$ cat src/rtl/uart_rx.sv
// uart_rx: oversampling UART receiver.
//   Recovers start / data / optional parity / stop bits from the serial line.
//   Each bit is decided by a 3-sample majority around the bit centre.
//   Received bytes appear on P_DATA together with a one-cycle data_valid pulse.
//   Parity and stop failures give one-cycle error pulses, and the byte is dropped.
//
// Ports
//   CLK           oversampling clock, Prescale cycles per bit
//   RST           asynchronous active-low reset
//   RX_IN         serial line, idle high
//   Prescale      oversampling ratio (even, 8..32), latched per frame
//   PAR_EN        frame carries a parity bit, latched per frame
//   PAR_TYP       0 even / 1 odd parity, latched per frame
//   P_DATA        last correctly received byte
//   data_valid    one-cycle pulse, P_DATA updated
//   parity_error  one-cycle pulse on parity mismatch
//   stop_error    one-cycle pulse when the stop bit samples 0
//   busy          high while a frame is in progress
//
// state  | meaning
// -------+-----------------------------------------------------
// IDLE   | line idle, waiting for rx_s low
// START  | start bit; a majority of 1 is a glitch -> IDLE
// DATA   | Data_width data bits, LSB first, shifted in at MSB
// PARITY | parity bit, mismatch flag held until STOP
// STOP   | stop bit; frame evaluated at its last cycle

module uart_rx #(
    parameter int Data_width = 8
) (
    input  logic                  CLK,
    input  logic                  RST,
    input  logic                  RX_IN,
    input  logic [5:0]            Prescale,
    input  logic                  PAR_EN,
    input  logic                  PAR_TYP,
    output logic [Data_width-1:0] P_DATA,
    output logic                  data_valid,
    output logic                  parity_error,
    output logic                  stop_error,
    output logic                  busy
);

    localparam int CW = (Data_width > 1) ? $clog2(Data_width) : 1;
    localparam logic [CW-1:0] LAST_BIT = CW'(Data_width - 1);

    typedef enum logic [2:0] {
        IDLE,
        START,
        DATA,
        PARITY,
        STOP
    } state_t;

    state_t                state;
    logic                  rx_meta;
    logic                  rx_s;
    logic [5:0]            edge_cnt;
    logic [CW-1:0]         bit_cnt;
    logic [5:0]            pre_l;
    logic                  par_en_l;
    logic                  par_typ_l;
    logic [1:0]            samp;
    logic [Data_width-1:0] shreg;
    logic                  par_err;
    logic                  stop_ok;

    logic [5:0]            half;
    logic                  at_s0;
    logic                  at_s1;
    logic                  at_dec;
    logic                  bit_end;
    logic                  maj;
    logic                  exp_par;

    always_ff @(posedge CLK or negedge RST) begin
        if (!RST) begin
            rx_meta <= 1'b1;
            rx_s    <= 1'b1;
        end else begin
            rx_meta <= RX_IN;
            rx_s    <= rx_meta;
        end
    end

    assign half    = pre_l >> 1;
    assign at_s0   = (edge_cnt == half - 6'd2);
    assign at_s1   = (edge_cnt == half - 6'd1);
    assign at_dec  = (edge_cnt == half);
    assign bit_end = (edge_cnt == pre_l - 6'd1);
    // third sample is the live rx_s at the decision cycle
    assign maj     = (samp[0] & samp[1]) | (samp[0] & rx_s) | (samp[1] & rx_s);
    assign exp_par = par_typ_l ? ~^shreg : ^shreg;

    always_ff @(posedge CLK or negedge RST) begin
        if (!RST) begin
            state        <= IDLE;
            edge_cnt     <= '0;
            bit_cnt      <= '0;
            pre_l        <= 6'd8;
            par_en_l     <= 1'b0;
            par_typ_l    <= 1'b0;
            samp         <= 2'b11;
            shreg        <= '0;
            par_err      <= 1'b0;
            stop_ok      <= 1'b1;
            P_DATA       <= '0;
            data_valid   <= 1'b0;
            parity_error <= 1'b0;
            stop_error   <= 1'b0;
            busy         <= 1'b0;
        end else begin
            data_valid   <= 1'b0;
            parity_error <= 1'b0;
            stop_error   <= 1'b0;

            if (state != IDLE) begin
                edge_cnt <= bit_end ? 6'd0 : edge_cnt + 6'd1;
                if (at_s0) samp[0] <= rx_s;
                if (at_s1) samp[1] <= rx_s;
            end

            case (state)
                IDLE: begin
                    edge_cnt <= '0;
                    if (!rx_s) begin
                        state     <= START;
                        busy      <= 1'b1;
                        bit_cnt   <= '0;
                        par_err   <= 1'b0;
                        pre_l     <= Prescale;
                        par_en_l  <= PAR_EN;
                        par_typ_l <= PAR_TYP;
                    end
                end
                START: begin
                    if (at_dec && maj) begin
                        state    <= IDLE;
                        busy     <= 1'b0;
                        edge_cnt <= '0;
                    end else if (bit_end) begin
                        state <= DATA;
                    end
                end
                DATA: begin
                    if (at_dec) shreg <= {maj, shreg[Data_width-1:1]};
                    if (bit_end) begin
                        if (bit_cnt == LAST_BIT) begin
                            bit_cnt <= '0;
                            state   <= par_en_l ? PARITY : STOP;
                        end else begin
                            bit_cnt <= bit_cnt + 1'b1;
                        end
                    end
                end
                PARITY: begin
                    if (at_dec) par_err <= (maj != exp_par);
                    if (bit_end) state <= STOP;
                end
                STOP: begin
                    if (at_dec) stop_ok <= maj;
                    if (bit_end) begin
                        if (!stop_ok) begin
                            stop_error <= 1'b1;
                        end else if (par_en_l && par_err) begin
                            parity_error <= 1'b1;
                        end else begin
                            P_DATA     <= shreg;
                            data_valid <= 1'b1;
                        end
                        // rx_s in this last cycle is already the next frame's
                        // first start sample, so chain straight into START to
                        // keep back-to-back frames on the same latency.
                        if (!rx_s) begin
                            state     <= START;
                            par_err   <= 1'b0;
                            pre_l     <= Prescale;
                            par_en_l  <= PAR_EN;
                            par_typ_l <= PAR_TYP;
                        end else begin
                            state <= IDLE;
                            busy  <= 1'b0;
                        end
                    end
                end
                default: begin
                    state <= IDLE;
                    busy  <= 1'b0;
                end
            endcase
        end
    end

endmodule

$ cat config.mk
export PLATFORM = asap7
export DESIGN_NAME = uart_rx
export DESIGN_NICKNAME = d
export VERILOG_FILES = /design/src/rtl/uart_rx.sv
export SDC_FILE = /design/constraint.sdc
export NUM_CORES = 1
export LEC_CHECK = 0
export CAP_MARGIN = 20
export CORE_MARGIN = 0.75
export CORE_UTILIZATION = 45
export CORNER = TC
export DETAILED_ROUTE_END_ITERATION = 10
export DONT_BUFFER_PORTS = 1
export PLACE_DENSITY = 0.61
export SETUP_SLACK_MARGIN = 2.0
export SLEW_MARGIN = 20
export SYNTH_ARGS = -nofsm -noshare
export SYNTH_HDL_FRONTEND = slang
export SYNTH_SLANG_ARGS = --single-unit
$ cat constraint.sdc
# times in ps, capacitances in fF
create_clock -name CLK -period 625 [get_ports CLK]
set_input_delay 62.5 -clock CLK [delete_from_list [all_inputs] [get_ports CLK]]
set_output_delay 62.5 -clock CLK [all_outputs]
set_load 3 [all_outputs]
==> results of run 1 <==
[state kept, by name (all words and copies together), names as in the netlist]
name,count
P_DATA,8
stop_error,1
pre_l,6
parity_error,1
par_en_l,1
bit_cnt,3
data_valid,1
par_err,1
rx_meta,1
samp,2
edge_cnt,6
busy,1
rx_s,1
state,3
par_typ_l,1
shreg,8
stop_ok,1
[layout make-up]
class / instances / area (µm²)
Sequential cell: 46 / 17.4
Multi-Input combinational cell: 196 / 21.3
Clock buffer: 6 / 0.437
Tap cell: 70 / 2.04
Clock inverter: 2 / 0.160
Fill cell: 479 / 46.2
Timing Repair Buffer: 4 / 0.292
Tie cell: 46 / 2.01
Inverter: 34 / 1.49
[worst max-delay path by stage]
stage	cells after the start	slack (ps)	start	end
after floorplan	8	321	pre_l[2]$_DFFE_PN0P_	par_err$_DFFE_PN0P_
after global placement	5	258	pre_l[2]$_DFFE_PN0P_	P_DATA[3]$_DFFE_PN0P_
after detailed placement	5	253	pre_l[2]$_DFFE_PN0P_	P_DATA[6]$_DFFE_PN0P_
after CTS	5	247	pre_l[2]$_DFFE_PN0P_	P_DATA[3]$_DFFE_PN0P_
after global routing	5	233	pre_l[2]$_DFFE_PN0P_	P_DATA[0]$_DFFE_PN0P_
final	5	245	pre_l[2]$_DFFE_PN0P_	P_DATA[0]$_DFFE_PN0P_
[layout by cell type, fill, tap and decap left out]
cell	count
OR2x2	4
AND5x2	1
AO21x2	2
AO32x1	4
AOI221x1	1
AND3x1	34
AND5x1	3
NAND2x2	1
OA21x2	13
NOR3x1	1
NOR2x1	6
AND4x2	3
AND2x2	13
AO21x1	19
OAI21x1	4
XOR2x1	1
XNOR2x2	16
XNOR2x1	4
NAND2x1	22
AOI21x1	13
AOI22x1	1
DFFASRHQNx1	46
OR3x1	6
TIEHIx1	46
XOR2x2	6
INVx4	1
AND4x1	5
BUFx2	10
OA211x2	8
NAND3x1	2
INVx1	34
OR5x1	1
INVx3	1
AO22x1	2
[through the flow]
| step | total power (µW) | setup slack (ps) | utilization |
|---|---|---|---|
| 6_report | 438 | 245 | 0.494 |
| 5_1_grt | 457 | 233 | 0.494 |
| 4_1_cts | 440 | 247 | 0.493 |
| 3_5_place_dp | 398 | 253 | 0.484 |
| 3_3_place_gp | 397 | 258 | 0.484 |
| 2_1_floorplan | 391 | 321 | - |
[metal layers]
layer | global-route usage | part of all wire | vias up
M1 | - | - | 1017
M2 | 0.163 | 0.40 | 1502
M3 | 0.152 | 0.53 | 89
M4 | 0.0171 | 0.056 | 16
M5 | 0.0148 | 0.019 | 0
M6 | 0 | 0 | 0
M7 | 0 | 0 | -
[cell families after synthesis]
family                    Yosys count  share of synthesized area
and+or+nand+nor                   102                      0.228
DFF                                46                      0.410
buffers and inverters              54                     0.0879
xor gates and xnor gates           27                      0.104
AOI/OAI and AO/OA                  67                      0.169
other                               1                    0.00103
[what timing repair did]
item,CTS,global route
hold buffers,3,1
setup endpoints to repair,0,0
hold endpoints to repair,47,1
[power breakdown]
group          switching (µW)  internal, µW  leakage (µW)
sequential               44.5           101       0.00718
clock                    29.3          11.3      0.000588
combinational             112           139        0.0208
total                     186           251        0.0286
==> results.toml, run 1 <==
[cells_and_area]
drive_gt1_frac = 0.237
area_growth_pct = 6.25
final_cells = 404
nets = 344
final_area_um2 = 45.1
antenna_cells = 0

[route]
final_antenna_net_count = 0
firstDrtPassIters = 3
vias_per_cell = 6.50
route.m3.wl_um = 363
wire_per_inst_um = 1.71
wl_um = 691
wl_m2_um = 275
via_count = 2624
drcViolationCount = 0
wl_m4_um = 39
drt_first_iter_violations = 76

[setup_path]
critPathMaxStageDelay_ps = 115
cp_slowest_cell = "DFFASRHQNx1"
criticalPathCategory = "register to register"
cp_num_buf_inv = 0
arrival_ps = 421
r2r_slack_ps = 245
r2r.worst_path.cells = 5
r2r_start = "pre_l[2]$_DFFE_PN0P_"
crit_family = "simple AND/OR/NAND/NOR gates"
startpoint_type = "register"
crit_path_cell_trace = "AND5x2 -> XNOR2x1 -> OA211x2 -> AND4x1 -> OA21x2"
worst_r2r_endpoint = "P_DATA[0]$_DFFE_PN0P_"
cp-end-kind = "register"
required_ps = 666
cp_max_fo = 17

[timing]
tightest_slew_ps = 216
fin_setup_tns_ps = 0
max_clock_freq_mhz = 2630
rsz0062_at_grt = "false"
timing.final.crit_share = 0.608
finalHoldWorstSlack_ps = 10.9
max_slew_margin = 0.325
skew_ps = 5.94
layout_min_cycle_time_ps = 380
drv_slew = 0
final-setup-viol-count = 0
finalHoldViolCount = 0

[power]
pwr_density_cell_nw_per_um2 = 9700
p_leak_uw = 0.0286
irDropWorstVdd_mv = 2.14

[clock_tree]
clock_sinks = 46
clk_latency_ps = 57
cts_resized = 0
cts_root_buf = "BUFx2"
clockBufferDepth = 2
cts_buffers = 5
clkTransAtPathRegs_ps = 44
postCtsSetupRepairBufs = 0
cts_tree = "done"
htreeDepth = 2

[min_path]
hold_class = "input pin to register"
min_from = "Prescale[3]"
hold_end = "pre_l[3]$_DFFE_PN1P_"
whs_path_depth = 2

[placement]
dp_hpwl_um = 504
place_inst = 392
place_congestion = 0.554
port_buffers = 0
placed_area_um2 = 44.3

[grt]
grt_pass1_wl_um = 1150
grt_pass1_vias = 2418
grt_usage = 0.0714
grt_max_degree = 47
overflow = 0

[synthesis]
synth-async-reset-ratio = 1.00
synth_common_cells = "46 x DFFASRHQNx1, 34 x AND3x1, 34 x INVx1"
yosysWarnings = 1
synth-main-ff-cell = "DFFASRHQNx1"
netlist_area_um2 = 42.5
ys_seq_area_frac = 0.410
avgSynthCellArea_um2 = 0.143
synth_top_cells_by_area = "DFFASRHQNx1 41%, AND3x1 7.0%, XNOR2x2 6.0%, NAND2x1 4.5%, AO21x1 3.9%"
ys_ff_latch = 46
synth_cells = 297
synth_top_cell_area_share = 0.410
synth.distinct_cells = 36
synth.most_common_cell = "DFFASRHQNx1"
yosys.area.top_type = "DFFASRHQNx1"

[floorplanning]
core.rowCount = 35
dieWidth_um = 11.2
io_pins = 23
die_y_um = 11.2
start_util = 0.465
fp.coreArea_um2 = 91.3
die-area_um2 = 126

[run]
cap_violations = 0

[status]
status = "complete, no violations"
(Power assumes the default switching activity.)
==> run 2, diff against run 1 <==
==> constraint.sdc (replaced) <==
# times in ps, capacitances in fF
create_clock -name CLK -period 380 [get_ports CLK]
set_input_delay 38 -clock CLK [delete_from_list [all_inputs] [get_ports CLK]]
set_output_delay 38 -clock CLK [all_outputs]
set_load 3 [all_outputs]
==> run 2 against run 1 <==
Effect of this change: routed wire length up 4.1%; maximum frequency rose by 7.8%; critical path type unchanged; sequential power grew 53%; utilization grew 1.8 points; count of clock-buffer cells in the layout stayed put; final cell count grew 5.0%; register-to-register slack worse by 220 ps; clock power is 68% higher.
==> results.toml, run 2 (synthesis results as in run 1) <==
[grt]
grt_usage = 0.0738
grt_max_degree = 47
grt_pass1_wl_um = 1190
grt_pass1_vias = 2509
overflow = 0

[placement]
port_buffers = 0
place_congestion = 0.539
dp_hpwl_um = 526
placed_area_um2 = 45.1

[clock_tree]
clockBufferDepth = 2
htreeDepth = 2
clock_sinks = 46
clk_latency_ps = 57
cts_tree = "done"
cts_buffers = 5
clkTransAtPathRegs_ps = 45
cts_resized = 0
cts_root_buf = "BUFx2"

[floorplanning]
die_y_um = 11.2
io_pins = 23
dieWidth_um = 11.2
die-area_um2 = 126
core.rowCount = 35
start_util = 0.465
fp.coreArea_um2 = 91.3

[setup_path]
r2r.worst_path.cells = 8
arrival_ps = 399
startpoint_type = "register"
cp-end-kind = "register"
cp_max_fo = 10
required_ps = 427
criticalPathCategory = "register to register"

[timing]
fin_setup_tns_ps = 0
rsz0062_at_grt = "false"
max_clock_freq_mhz = 2840
timing.final.crit_share = 0.928
layout_min_cycle_time_ps = 353
skew_ps = 5.44
max_slew_margin = 0.330
finalHoldViolCount = 0
tightest_slew_ps = 215
final-setup-viol-count = 0
drv_slew = 0

[cells_and_area]
final_core_util = 0.512
final_area_um2 = 46.7
antenna_cells = 0
area_growth_pct = 10.0
drive_gt1_frac = 0.280
mostFrequentLayoutCells = "46 x DFFASRHQNx1, 46 x TIEHIx1, 34 x INVx1, 34 x AND3x1, 22 x NAND2x1"
nets = 364
top_regs = "P_DATA x8, shreg x8"

[run]
cap_violations = 0

[route]
vias_per_cell = 6.33
final_antenna_net_count = 0
via_count = 2682
drt_first_iter_violations = 46
wire_per_inst_um = 1.70
drcViolationCount = 0
wl_um = 719
firstDrtPassIters = 3

[min_path]
hold_class = "input pin to register"
whs_path_depth = 3

[power]
p_leak_uw = 0.0308
pwr_density_cell_nw_per_um2 = 15800
irDropWorstVdd_mv = 4.26

[status]
status = "complete, no violations"
[run 2: area by class of cell]
class                      count  area [µm²]
clock buffer                   6       0.437
clock inverter                 2       0.160
fill                         491        44.6
inverter                      34        1.49
multi-input combinational    196        21.3
sequential                    46        17.4
tap                           70        2.04
tie                           46        2.01
timing repair buffer          24        1.90
[run 2: worst max-delay path: stages (launching register included)]
cell and delay [ps]:
DFFASRHQNx1 102, AND4x2 52, XNOR2x1 24, OA211x2 34
AO21x1 37, BUFx3 32, AO21x1 21, OA21x2 21
BUFx2 17
[run 2: path summary, 6_finish.rpt]
path,start,endpoint,slack (ps)
max,pre_l[1]$_DFFE_PN0P_,pre_l[4]$_DFFE_PN0P_,27
min,Prescale[2],pre_l[2]$_DFFE_PN0P_,4
max reg2reg,pre_l[1]$_DFFE_PN0P_,pre_l[4]$_DFFE_PN0P_,27
min reg2reg,rx_meta$_DFF_PN1_,rx_s$_DFF_PN1_,46
max in group asynchronous,RST,stop_ok$_DFFE_PN1P_,269
min in group asynchronous,RST,edge_cnt[3]$_DFF_PN0_,13
[run 2: metrics by stage]
stage	hold WS, ps	setup WS [ps]	total power, µW	instances
final	3.93	27.5	741	424
after global routing	0.385	18.7	772	424
after CTS	1.07	28.9	744	423
after detailed placement	15.8	48.0	671	402
after global placement	17.0	47.6	668	402
after floorplan	11.3	76.2	642	342
[run 2: repair_timing]
item,CTS,global route
hold buffers,13,1
setup buffers,0,0
endpoints found under the hold margin,55,1
[run 2: power by group]
group	leakage [µW]	switching, µW	internal, µW
registers	0.00718	57.2	166
clock network	0.000588	49.6	18.5
logic	0.0230	206	243
[run 2: metal layers]
layer	track usage	vias up	routed length [µm]
M7	0	-	0
M6	0	0	0
M5	0.0154	0	14
M4	0.0168	13	36
M3	0.160	90	380
M2	0.165	1523	287
M1	-	1056	-
==> run 3, diff against run 2 <==
--- a/config.mk
+++ b/config.mk
@@ -9,6 +9,8 @@
 export CORE_MARGIN = 0.75
 export CORE_UTILIZATION = 45
 export CORNER = TC
+export CTS_BUF_LIST = BUFx4_ASAP7_75t_R BUFx8_ASAP7_75t_R
+export CTS_CLUSTER_DIAMETER = 30
 export DETAILED_ROUTE_END_ITERATION = 10
 export DONT_BUFFER_PORTS = 1
 export PLACE_DENSITY = 0.61
==> run 3 against run 2 <==
Effect of this change: maximum frequency up 0.39%; largest cell class unchanged; die area unchanged; final area up 0.22%; global-route usage about the same; count of clock-buffer cells in the layout unchanged; highest routed layer unchanged; sequential power about the same; via count down 0.37%; largest power group unchanged; clock skew down 1.9 ps; power up 1.7%.
==> results.toml, run 3 (synthesis results as in run 1) <==
[placement]
dp_hpwl_um = 526
place_congestion = 0.539
port_buffers = 0

[grt]
grt_max_degree = 47
grt_pass1_vias = 2513
overflow = 0
grt_usage = 0.0737
grt_pass1_wl_um = 1190

[route]
final_antenna_net_count = 0
drt_first_iter_violations = 47
wire_per_inst_um = 1.70
vias_per_cell = 6.32
firstDrtPassIters = 3
via_count = 2672
wl_um = 717
drcViolationCount = 0

[floorplanning]
dieWidth_um = 11.2
die-area_um2 = 126
fp.coreArea_um2 = 91.3
core.rowCount = 35
die_y_um = 11.2
start_util = 0.465
io_pins = 23

[clock_tree]
clockBufferDepth = 2
clkTransAtPathRegs_ps = 28
cts_root_buf = "BUFx4"
postCtsSetupRepairBufs = 0
clock_sinks = 46
htreeDepth = 2
cts_buffers = 5
cts_resized = 0
clk_latency_ps = 58
cts_tree = "done"

[power]
p_leak_uw = 0.0310
irDropWorstVdd_mv = 4.45
p_total_uw = 753
pwr_density_cell_nw_per_um2 = 16100

[min_path]
hold_class = "input pin to register"

[setup_path]
arrival_ps = 396
r2r_slack_ps = 29
r2r.worst_path.cells = 8
cp-end-kind = "register"
worst_r2r_endpoint = "pre_l[4]$_DFFE_PN0P_"
cp_max_fo = 10
r2r_start = "pre_l[1]$_DFFE_PN0P_"
crit_path_end = "pre_l[4]$_DFFE_PN0P_"
criticalPathCategory = "register to register"
startpoint_type = "register"
required_ps = 424
crit_start = "pre_l[1]$_DFFE_PN0P_"

[cells_and_area]
nets = 363
drive_gt1_frac = 0.278
mostFrequentLayoutCells = "46 x DFFASRHQNx1, 46 x TIEHIx1, 34 x INVx1, 34 x AND3x1, 22 x NAND2x1"
antenna_cells = 0
top_regs = "P_DATA x8, shreg x8"
final_core_util = 0.513
area_growth_pct = 10.3

[timing]
drv_slew = 0
finalHoldWorstSlack_ps = 7.53
timing.final.crit_share = 0.924
final-setup-viol-count = 0
max_clock_freq_mhz = 2850
tightest_slew_ps = 215
rsz0062_at_grt = "false"
skew_ps = 3.54
finalHoldViolCount = 0
fin_setup_tns_ps = 0
layout_min_cycle_time_ps = 351
max_slew_margin = 0.327

[status]
status = "complete, no violations"

[run]
cap_violations = 0
-- run 3: cell count changes in the layout (fill, tap and decap cells not counted), sizes merged --
cell,previous run,this run
BUF,30,29
-- run 3: what timing repair did --
action	CTS	global route
setup endpoints to repair	0	0
hold endpoints to repair	55	0
hold buffers	13	0
-- run 3: area by class of cell --
cell class,instances,area (µm²)
Fill cell,496,44.5
Multi-Input combinational cell,196,21.3
Sequential cell,46,17.4
Tap cell,70,2.04
Tie cell,46,2.01
Timing Repair Buffer,23,1.82
Inverter,34,1.49
Clock buffer,6,0.612
Clock inverter,2,0.160
-- run 3: report_power, final --
group	leakage [µW]	internal (µW)	switching (µW)
sequential	0.00718	167	57.1
clock	0.000895	31.0	49.4
combinational	0.0230	243	206
-- run 3: how the worst min path moves through the flow --
stage	from	to	cells after the start	slack, ps
global route	Prescale[0]	pre_l[0]$_DFFE_PN0P_	3	5
detailed placement	RST	pre_l[3]$_DFFE_PN1P_	0	16
floorplan	RST	pre_l[3]$_DFFE_PN1P_	0	11
finish	Prescale[0]	pre_l[0]$_DFFE_PN0P_	3	8
CTS	Prescale[0]	pre_l[0]$_DFFE_PN0P_	3	6
global placement	RST	pre_l[3]$_DFFE_PN1P_	0	17
-- run 3: metrics by stage --
step / setup WS (ps) / cell area [µm²] / cells
after global placement: 47.6 / 45.1 / 402
after floorplan: 76.2 / 44.5 / 342
final: 28.8 / 46.8 / 423
after CTS: 30.4 / 46.8 / 423
after global routing: 19.8 / 46.8 / 423
after detailed placement: 48.0 / 45.1 / 402
-- run 3: critical path, cell delays in order (launching register included) --
cell and delay, ps:
DFFASRHQNx1 97, AND4x2 52, XNOR2x1 24, OA211x2 34, AO21x1 37, BUFx3 32, AO21x1 21, OA21x2 21
BUFx2 17
-- run 3: layer usage --
layer  GRT usage  wire length (µm)  up-vias
M7             0                 0        -
M6             0                 0        0
M3         0.160               380       90
M1             -                 -     1054
M2         0.165               286     1515
M5        0.0144                13        0
M4        0.0168                37       13
